## config.mk

```make
export PLATFORM = asap7
export DESIGN_NAME = alt_stats
export DESIGN_NICKNAME = d
export VERILOG_FILES = /design/src/rtl/alt_stats.sv
export SDC_FILE = /design/constraint.sdc
export NUM_CORES = 2
export LEC_CHECK = 0
export BUFFER_PORTS_ARGS = -buffer_cell BUFx4_ASAP7_75t_R
export CORE_ASPECT_RATIO = 1.5
export CORE_MARGIN = 0.5
export CORE_UTILIZATION = 34
export CORNER = TC
export CTS_BUF_LIST = BUFx4_ASAP7_75t_R
export CTS_CLUSTER_DIAMETER = 25
export CTS_CLUSTER_SIZE = 16
export DETAILED_ROUTE_END_ITERATION = 12
export PLACE_DENSITY = 0.51
export SYNTH_ARGS = -nofsm -noshare
export SYNTH_HDL_FRONTEND = slang
export SYNTH_SLANG_ARGS = --single-unit
```

## constraint.sdc

```tcl
# times in ps, capacitances in fF
create_clock -name clk_25 -period 3630 [get_ports clk_25]
set_input_delay 544.5 -clock clk_25 [delete_from_list [all_inputs] [get_ports clk_25]]
set_output_delay 544.5 -clock clk_25 [all_outputs]
set_load 2 [all_outputs]
```

## src/rtl/alt_stats.sv

```systemverilog
// alt_stats: accumulates per-pixel DVI/CCD channel differences over a frame. At frame end a
// bit-serial divider and isqrt unit reduce a shadow copy of the sums into the frame statistics.
module alt_stats #(
  parameter int H_ACT = 640,
  parameter int V_ACT = 480,
  parameter int R_W   = 5,
  parameter int G_W   = 6,
  parameter int B_W   = 5,
  parameter int DW    = 6,
  parameter int ACC_W = 48,
  parameter int THR_K = 2
) (
  input  logic           clk_25,
  input  logic           reset,
  input  logic           valid_i,
  input  logic [9:0]     syncX_i,
  input  logic [9:0]     syncY_i,
  input  logic [R_W-1:0] DVI_R_i,
  input  logic [G_W-1:0] DVI_G_i,
  input  logic [B_W-1:0] DVI_B_i,
  input  logic [R_W-1:0] CCD_R_i,
  input  logic [G_W-1:0] CCD_G_i,
  input  logic [B_W-1:0] CCD_B_i,
  output logic [7:0]     AMB_SHIFT_R_o,
  output logic [7:0]     AMB_SHIFT_G_o,
  output logic [7:0]     AMB_SHIFT_B_o,
  output logic [31:0]    mean_fd2_o,
  output logic [31:0]    var_fd2_o,
  output logic [31:0]    threshold_o,
  output logic           done_o,
  output logic           busy_o,
  output logic           overrun_o
);

  localparam int F     = 2*DW + 2;
  localparam int F2    = 2*F;
  localparam int CNT_W = $clog2(H_ACT*V_ACT + 1);
  localparam int BC_W  = $clog2(ACC_W);
  localparam int SC_W  = $clog2(F);

  typedef enum logic [2:0] {
    S_IDLE = 3'd0,
    S_DIV  = 3'd1,
    S_VAR  = 3'd2,
    S_SQRT = 3'd3,
    S_OUT  = 3'd4
  } state_e;

  function automatic logic [DW-1:0] abs_diff(input logic [DW-1:0] a, input logic [DW-1:0] b);
    return (a >= b) ? (a - b) : (b - a);
  endfunction

  function automatic logic [31:0] sat32(input logic [63:0] v);
    return (|v[63:32]) ? 32'hFFFF_FFFF : v[31:0];
  endfunction

  state_e state_q;

  logic          v0_d, v0_q, e0_d, e0_q, v1_d, v1_q, e1_d, e1_q;
  logic [DW-1:0] dr0_d, dr0_q, dg0_d, dg0_q, db0_d, db0_q;
  logic [DW-1:0] cr0_d, cr0_q, cg0_d, cg0_q, cb0_d, cb0_q;
  logic [DW-1:0] ar1_d, ar1_q, ag1_d, ag1_q, ab1_d, ab1_q;
  logic [F-1:0]  fd2_1_d, fd2_1_q;
  logic [F2-1:0] fd4_1_d, fd4_1_q;

  logic [4:0][ACC_W-1:0] add_s, sum_s, acc_d, acc_q, sh_d, sh_q;
  logic [CNT_W-1:0]      cnt_d, cnt_q, sh_cnt_d, sh_cnt_q;
  logic                  load_s, drop_s;

  // Stage 0 captures normalised channels; stage 1 forms |delta|, FD^2 and FD^4.
  always_comb begin
    v0_d = valid_i;
    e0_d = valid_i && (syncX_i == 10'(H_ACT-1)) && (syncY_i == 10'(V_ACT-1));
    if (valid_i) begin
      dr0_d = DW'(DVI_R_i) << (DW-R_W);
      dg0_d = DW'(DVI_G_i) << (DW-G_W);
      db0_d = DW'(DVI_B_i) << (DW-B_W);
      cr0_d = DW'(CCD_R_i) << (DW-R_W);
      cg0_d = DW'(CCD_G_i) << (DW-G_W);
      cb0_d = DW'(CCD_B_i) << (DW-B_W);
    end else begin
      dr0_d = dr0_q;
      dg0_d = dg0_q;
      db0_d = db0_q;
      cr0_d = cr0_q;
      cg0_d = cg0_q;
      cb0_d = cb0_q;
    end
    v1_d    = v0_q;
    e1_d    = e0_q;
    ar1_d   = abs_diff(dr0_q, cr0_q);
    ag1_d   = abs_diff(dg0_q, cg0_q);
    ab1_d   = abs_diff(db0_q, cb0_q);
    fd2_1_d = F'(ar1_d) * F'(ar1_d) + F'(ag1_d) * F'(ag1_d) + F'(ab1_d) * F'(ab1_d);
    fd4_1_d = F2'(fd2_1_d) * F2'(fd2_1_d);
  end

  // Live accumulation; the frame-end pixel is folded into the shadow copy, never into acc.
  always_comb begin
    add_s[0] = ACC_W'(ar1_q);
    add_s[1] = ACC_W'(ag1_q);
    add_s[2] = ACC_W'(ab1_q);
    add_s[3] = ACC_W'(fd2_1_q);
    add_s[4] = ACC_W'(fd4_1_q);
    for (int i = 0; i < 5; i++) begin
      sum_s[i] = acc_q[i] + add_s[i];
    end
    load_s   = 1'b0;
    drop_s   = 1'b0;
    acc_d    = acc_q;
    cnt_d    = cnt_q;
    sh_d     = sh_q;
    sh_cnt_d = sh_cnt_q;
    if (v1_q && e1_q) begin
      acc_d = '0;
      cnt_d = '0;
      if (state_q == S_IDLE) begin
        load_s   = 1'b1;
        sh_d     = sum_s;
        sh_cnt_d = cnt_q + CNT_W'(1);
      end else begin
        drop_s = 1'b1;
      end
    end else if (v1_q) begin
      acc_d = sum_s;
      cnt_d = cnt_q + CNT_W'(1);
    end else begin
      acc_d = acc_q;
      cnt_d = cnt_q;
    end
  end

  // Pipeline, accumulator and shadow registers.
  always_ff @(posedge clk_25 or posedge reset) begin
    if (reset) begin
      v0_q <= 1'b0;  e0_q <= 1'b0;  v1_q <= 1'b0;  e1_q <= 1'b0;
      dr0_q <= '0;   dg0_q <= '0;   db0_q <= '0;
      cr0_q <= '0;   cg0_q <= '0;   cb0_q <= '0;
      ar1_q <= '0;   ag1_q <= '0;   ab1_q <= '0;
      fd2_1_q <= '0; fd4_1_q <= '0;
      acc_q <= '0;   cnt_q <= '0;   sh_q <= '0;   sh_cnt_q <= '0;
    end else begin
      v0_q <= v0_d;  e0_q <= e0_d;  v1_q <= v1_d;  e1_q <= e1_d;
      dr0_q <= dr0_d; dg0_q <= dg0_d; db0_q <= db0_d;
      cr0_q <= cr0_d; cg0_q <= cg0_d; cb0_q <= cb0_d;
      ar1_q <= ar1_d; ag1_q <= ag1_d; ab1_q <= ab1_d;
      fd2_1_q <= fd2_1_d; fd4_1_q <= fd4_1_d;
      acc_q <= acc_d; cnt_q <= cnt_d; sh_q <= sh_d; sh_cnt_q <= sh_cnt_d;
    end
  end

  logic [2:0]            div_idx_q;
  logic [BC_W-1:0]       bit_q;
  logic [ACC_W-1:0]      rem_q, dq_q;
  logic [4:0][ACC_W-1:0] q_q;
  logic [F2-1:0]         var_q, sq_src_q;
  logic [F+1:0]          sq_rem_q;
  logic [F-1:0]          root_q;
  logic [SC_W-1:0]       sq_cnt_q;
  logic [7:0]            amb_r_q, amb_g_q, amb_b_q;
  logic [31:0]           mean_q, var_out_q, thr_q;
  logic                  done_q, busy_q, overrun_q;

  logic [ACC_W:0]   div_trial_s, div_den_s;
  logic             div_ge_s, sq_ge_s;
  logic [ACC_W-1:0] div_rem_s, div_quo_s, div_res_s;
  logic [F+3:0]     sq_trial_s, sq_test_s;
  logic [F+1:0]     sq_rem_nx_s;
  logic [F-1:0]     root_nx_s;
  logic [F2-1:0]    mean_f2_s, mean_f4_s, f2sq_s, var_s;
  logic [63:0]      thr_s;

  // One restoring-division step, one isqrt step, and the variance/threshold arithmetic.
  always_comb begin
    div_den_s   = (ACC_W+1)'(sh_cnt_q);
    div_trial_s = {rem_q, dq_q[ACC_W-1]};
    div_ge_s    = (div_trial_s >= div_den_s);
    div_rem_s   = div_ge_s ? ACC_W'(div_trial_s - div_den_s) : ACC_W'(div_trial_s);
    div_quo_s   = {dq_q[ACC_W-2:0], div_ge_s};
    div_res_s   = (sh_cnt_q == CNT_W'(0)) ? ACC_W'(0) : div_quo_s;

    sq_trial_s  = {sq_rem_q, sq_src_q[F2-1 -: 2]};
    sq_test_s   = (F+4)'({root_q, 2'b01});
    sq_ge_s     = (sq_trial_s >= sq_test_s);
    sq_rem_nx_s = sq_ge_s ? (F+2)'(sq_trial_s - sq_test_s) : (F+2)'(sq_trial_s);
    root_nx_s   = {root_q[F-2:0], sq_ge_s};

    mean_f2_s   = F2'(q_q[3]);
    mean_f4_s   = F2'(q_q[4]);
    f2sq_s      = mean_f2_s * mean_f2_s;
    var_s       = (mean_f4_s >= f2sq_s) ? (mean_f4_s - f2sq_s) : F2'(0);
    thr_s       = 64'(mean_f2_s) + 64'(THR_K) * 64'(root_q);
  end

  // Sequencer: DIV x5 -> VAR -> SQRT -> OUT, working only from the shadow registers.
  always_ff @(posedge clk_25 or posedge reset) begin
    if (reset) begin
      state_q   <= S_IDLE;
      div_idx_q <= '0;  bit_q <= '0;  rem_q <= '0;  dq_q <= '0;  q_q <= '0;
      var_q     <= '0;  sq_src_q <= '0;  sq_rem_q <= '0;  root_q <= '0;  sq_cnt_q <= '0;
      amb_r_q   <= '0;  amb_g_q <= '0;  amb_b_q <= '0;
      mean_q    <= '0;  var_out_q <= '0;  thr_q <= '0;
      done_q    <= 1'b0;  busy_q <= 1'b0;  overrun_q <= 1'b0;
    end else begin
      done_q    <= 1'b0;
      busy_q    <= (state_q != S_IDLE);
      overrun_q <= drop_s;
      case (state_q)
        S_IDLE: begin
          if (load_s) begin
            state_q   <= S_DIV;
            div_idx_q <= 3'd0;
            bit_q     <= '0;
            rem_q     <= '0;
            dq_q      <= sh_d[0];
          end else begin
            state_q   <= S_IDLE;
          end
        end
        S_DIV: begin
          rem_q <= div_rem_s;
          dq_q  <= div_quo_s;
          if (bit_q == BC_W'(ACC_W-1)) begin
            q_q[div_idx_q] <= div_res_s;
            bit_q <= '0;
            rem_q <= '0;
            if (div_idx_q == 3'd4) begin
              state_q <= S_VAR;
            end else begin
              div_idx_q <= div_idx_q + 3'd1;
              dq_q      <= sh_q[div_idx_q + 3'd1];
            end
          end else begin
            bit_q <= bit_q + BC_W'(1);
          end
        end
        S_VAR: begin
          var_q    <= var_s;
          sq_src_q <= var_s;
          sq_rem_q <= '0;
          root_q   <= '0;
          sq_cnt_q <= '0;
          state_q  <= S_SQRT;
        end
        S_SQRT: begin
          sq_rem_q <= sq_rem_nx_s;
          root_q   <= root_nx_s;
          sq_src_q <= sq_src_q << 2;
          if (sq_cnt_q == SC_W'(F-1)) begin
            state_q <= S_OUT;
          end else begin
            sq_cnt_q <= sq_cnt_q + SC_W'(1);
          end
        end
        S_OUT: begin
          amb_r_q   <= 8'(q_q[0] << (8-DW));
          amb_g_q   <= 8'(q_q[1] << (8-DW));
          amb_b_q   <= 8'(q_q[2] << (8-DW));
          mean_q    <= sat32(64'(mean_f2_s));
          var_out_q <= sat32(64'(var_q));
          thr_q     <= sat32(thr_s);
          done_q    <= 1'b1;
          state_q   <= S_IDLE;
        end
        default: state_q <= S_IDLE;
      endcase
    end
  end

  assign AMB_SHIFT_R_o = amb_r_q;
  assign AMB_SHIFT_G_o = amb_g_q;
  assign AMB_SHIFT_B_o = amb_b_q;
  assign mean_fd2_o    = mean_q;
  assign var_fd2_o     = var_out_q;
  assign threshold_o   = thr_q;
  assign done_o        = done_q;
  assign busy_o        = busy_q;
  assign overrun_o     = overrun_q;

endmodule

```

==> out/qor.csv <==
stage,metric,value,unit
outcome,status,"complete, but fails checks",
outcome,violations,slew limit,
clock_tree,numCtsBuffers,71,
global_routing,use_m4,0.0109,
routing,drtIter0Drc,1510,
timing,finalHoldViolations,0,
final_layout,diodes,0,
floorplan,io-pin-count,178,
global_routing,grt_max_degree,146,
clock_tree,cts_tree,done,
setup_path,end_kind,flop,
placed_design,dp_hpwl,18.5,mm
placed_design,place.gp.congestion,0.569,
global_routing,overflow,0,
clock_tree,cts_htree_levels,3,
setup_path,worst-endpoint-required,3740,ps
clock_tree,post-cts-setup-buffers,0,
final_layout,drive_above_1_share,0.259,
routing,vias_per_cell,7.68,
yosys,synth-compound-area-share,0.193,
setup_path,start_kind,flop,
timing,slew_viol_final,197,
yosys,synthesis.area,0.00106,mm²
clock_tree,cts-root-buf,BUFx4,
yosys,ys_ff_latch,981,
timing,worst_slew_pin_slew,484,ps
yosys,yosys-top-cells-area,"DFFASRHQNx1 (35%), XNOR2x2 (8.0%), FAx1 (6.1%), AO21x1 (5.3%), INVx1 (5.0%)",
routing,vias,71312,
clock_tree,clock_latency,132,ps
timing,fmax,447,MHz
global_routing,m3_usage,0.242,
floorplan,die_x,46.5,µm
yosys,yosys.area.top_type,DFFASRHQNx1,
floorplan,core_area,0.00309,mm²
floorplan,dieHeight,69.2,µm
routing,wl_per_cell,2.83,µm
setup_path,r2r_setup_slack,1394,ps
routing,drt-total-wl,26.3,mm
yosys,synth-xor-area-share,0.109,
global_routing,track_usage,0.0963,
yosys,post_synth_and_or_nand_nor_area_fraction,0.172,
yosys,synthAdderAreaFrac,0.0914,
placed_design,port_buffers,160,
setup_path,cp_data_arrival_time,2345,ps
clock_tree,cts_resized,0,
final_layout,final_cell_mix,"INVx1 (1,206), DFFASRHQNx1 (981), TIEHIx1 (981), AO21x1 (637), XNOR2x2 (524)",
floorplan,start_util,0.342,
final_layout,num-nets-final,9016,
min_path,hold_path.class,reg2reg,
clock_tree,clkSinkCount,981,
yosys,syn_area_per_cell,0.136,µm²
global_routing,grtUsagem2,0.193,
final_layout,mostFrequentLayoutCell,INVx1,
yosys,synth_warnings,1,
timing,setup_viol,0,
timing,finalCriticalPeriod,2236,ps
yosys,ys_seq_area_frac,0.352,
routing,drtAntennaViolNets,0,
timing,period_share,0.616,
setup_path,crit_type,reg2reg,
floorplan,num_rows,252,
timing,setup_tns,0,ps
yosys,async_flop_share,1.00,
setup_path,max_stage_delay,111,ps
timing,slew_headroom,-0.514,
setup_path,critPathSlowestCell,FAx1,
global_routing,grt.busiest_layer,M3,
clock_tree,clock_path_buffers,3,
flow_run,drv_cap,0,
yosys,synth_comb_area_leader,compound AO/OA/AOI/OAI gates,
global_routing,grt_first_pass_wirelength,39.0,mm
yosys,ys_types,49,
timing,rsz0062_at_grt,false,
floorplan,die_area,0.00322,mm²
clock_tree,cts_hold_buf,0,
yosys,yosys_most_used_dff,DFFASRHQNx1,
clock_tree,cts.clk_slew.worst_paths,39,ps
routing,drc,0,
setup_path,path_max_fanout,13,
yosys,yosys.area.top_type_share,0.352,
yosys,syn-instance-count,7784,
final_layout,nFillCells,15012,
routing,drt_first_pass_iters,4,
timing,worst_clock_skew,15.0,ps
setup_path,crit_top_cell,INVx1,
global_routing,grt_pass1_vias,66522,
final_layout,synthToLayoutAreaGrowth,5.91,%
cell usage after synthesis, drive strengths merged (247+ instances only):
cell type / number
OR3: 258
DFFASRHQN: 981
INV: 1212
XNOR2: 525
NOR2: 392
AO21: 639
NAND2: 386
OA21: 270
AND3: 331
FA: 314
AND2: 310
MAJ: 247
BUF: 454
path summary, 6_finish.rpt:
check / start / to / cells past startpoint
setup reg to reg: cr0_q[1] / fd4_1_q[26] / 65
min in group asynchronous: reset / acc_q[69] / 2
setup / recovery: cr0_q[1] / fd4_1_q[26] / 65
hold / removal: v0_q / v1_q / 1
max in group asynchronous: reset / rem_q[30] / 5
hold reg to reg: v0_q / v1_q / 1
cell type report:
cell class,instances,area (µm²),area share
flip-flops and latches,981,372,0.333
clock buffers,74,7.55,0.00675
well taps,631,18.4,0.0165
clock inverters,5,0.656,0.000587
repair buffers,248,25.3,0.0226
inverters,1212,53.2,0.0476
multi-input cells,5135,598,0.534
tie cells,998,43.7,0.0390
registers in the layout, indices dropped and copies added, names as in the netlist, 28 cells and up:
signal       count
sq_src_q        28
rem_q           48
var_fd2_o       28
threshold_o     28
acc_q          238
var_q           28
mean_f4_s       28
sh_q           239
dq_q            48
mean_fd2_o      28
mean_f2_s       28
stage by stage:
stage                     hold WS (ps)  instances  instance area [µm²]  utilization  worst slack (ps)
final                             45.5       9284                 1120        0.362              1394
after detailed placement          48.4       9204                 1110        0.359              1396
after global routing              48.8       9284                 1120        0.362              1302
after floorplan                   46.6       8780                 1100            -               329
after global placement            48.6       9204                 1110        0.359              1409
after CTS                         46.6       9283                 1120        0.362              1388
logic make-up (layout without fill, tap and decap cells):
logic type      count (synthesis)  after routing
compound gates               1824           1824
xor+xnor                      717            717
fa+ha+maj                     561            561
buf+inv                      1666           1539
flops                         981            981
other cells                     2            998
simple gates                 2033           2033
metal layers:
metal / vias up / wire length, µm
M6: 0 / 0
M5: 2 / 492
M7: - / 0
M1: 25664 / -
M4: 282 / 1290
M2: 42563 / 8880
M3: 2801 / 15700
critical path: cells and delay by family (launching register included):
family	cells	cell delay [ps]
AOI/OAI and AO/OA	16	442
and+or+nand+nor	11	308
DFF	1	76
buffers and inverters	15	353
adders and majority gates	18	842
xor gates and xnor gates	5	182
Power is left out: the tool's default activity adds up to more than one toggle a clock period on the data nets, which glitch-free logic cannot reach.
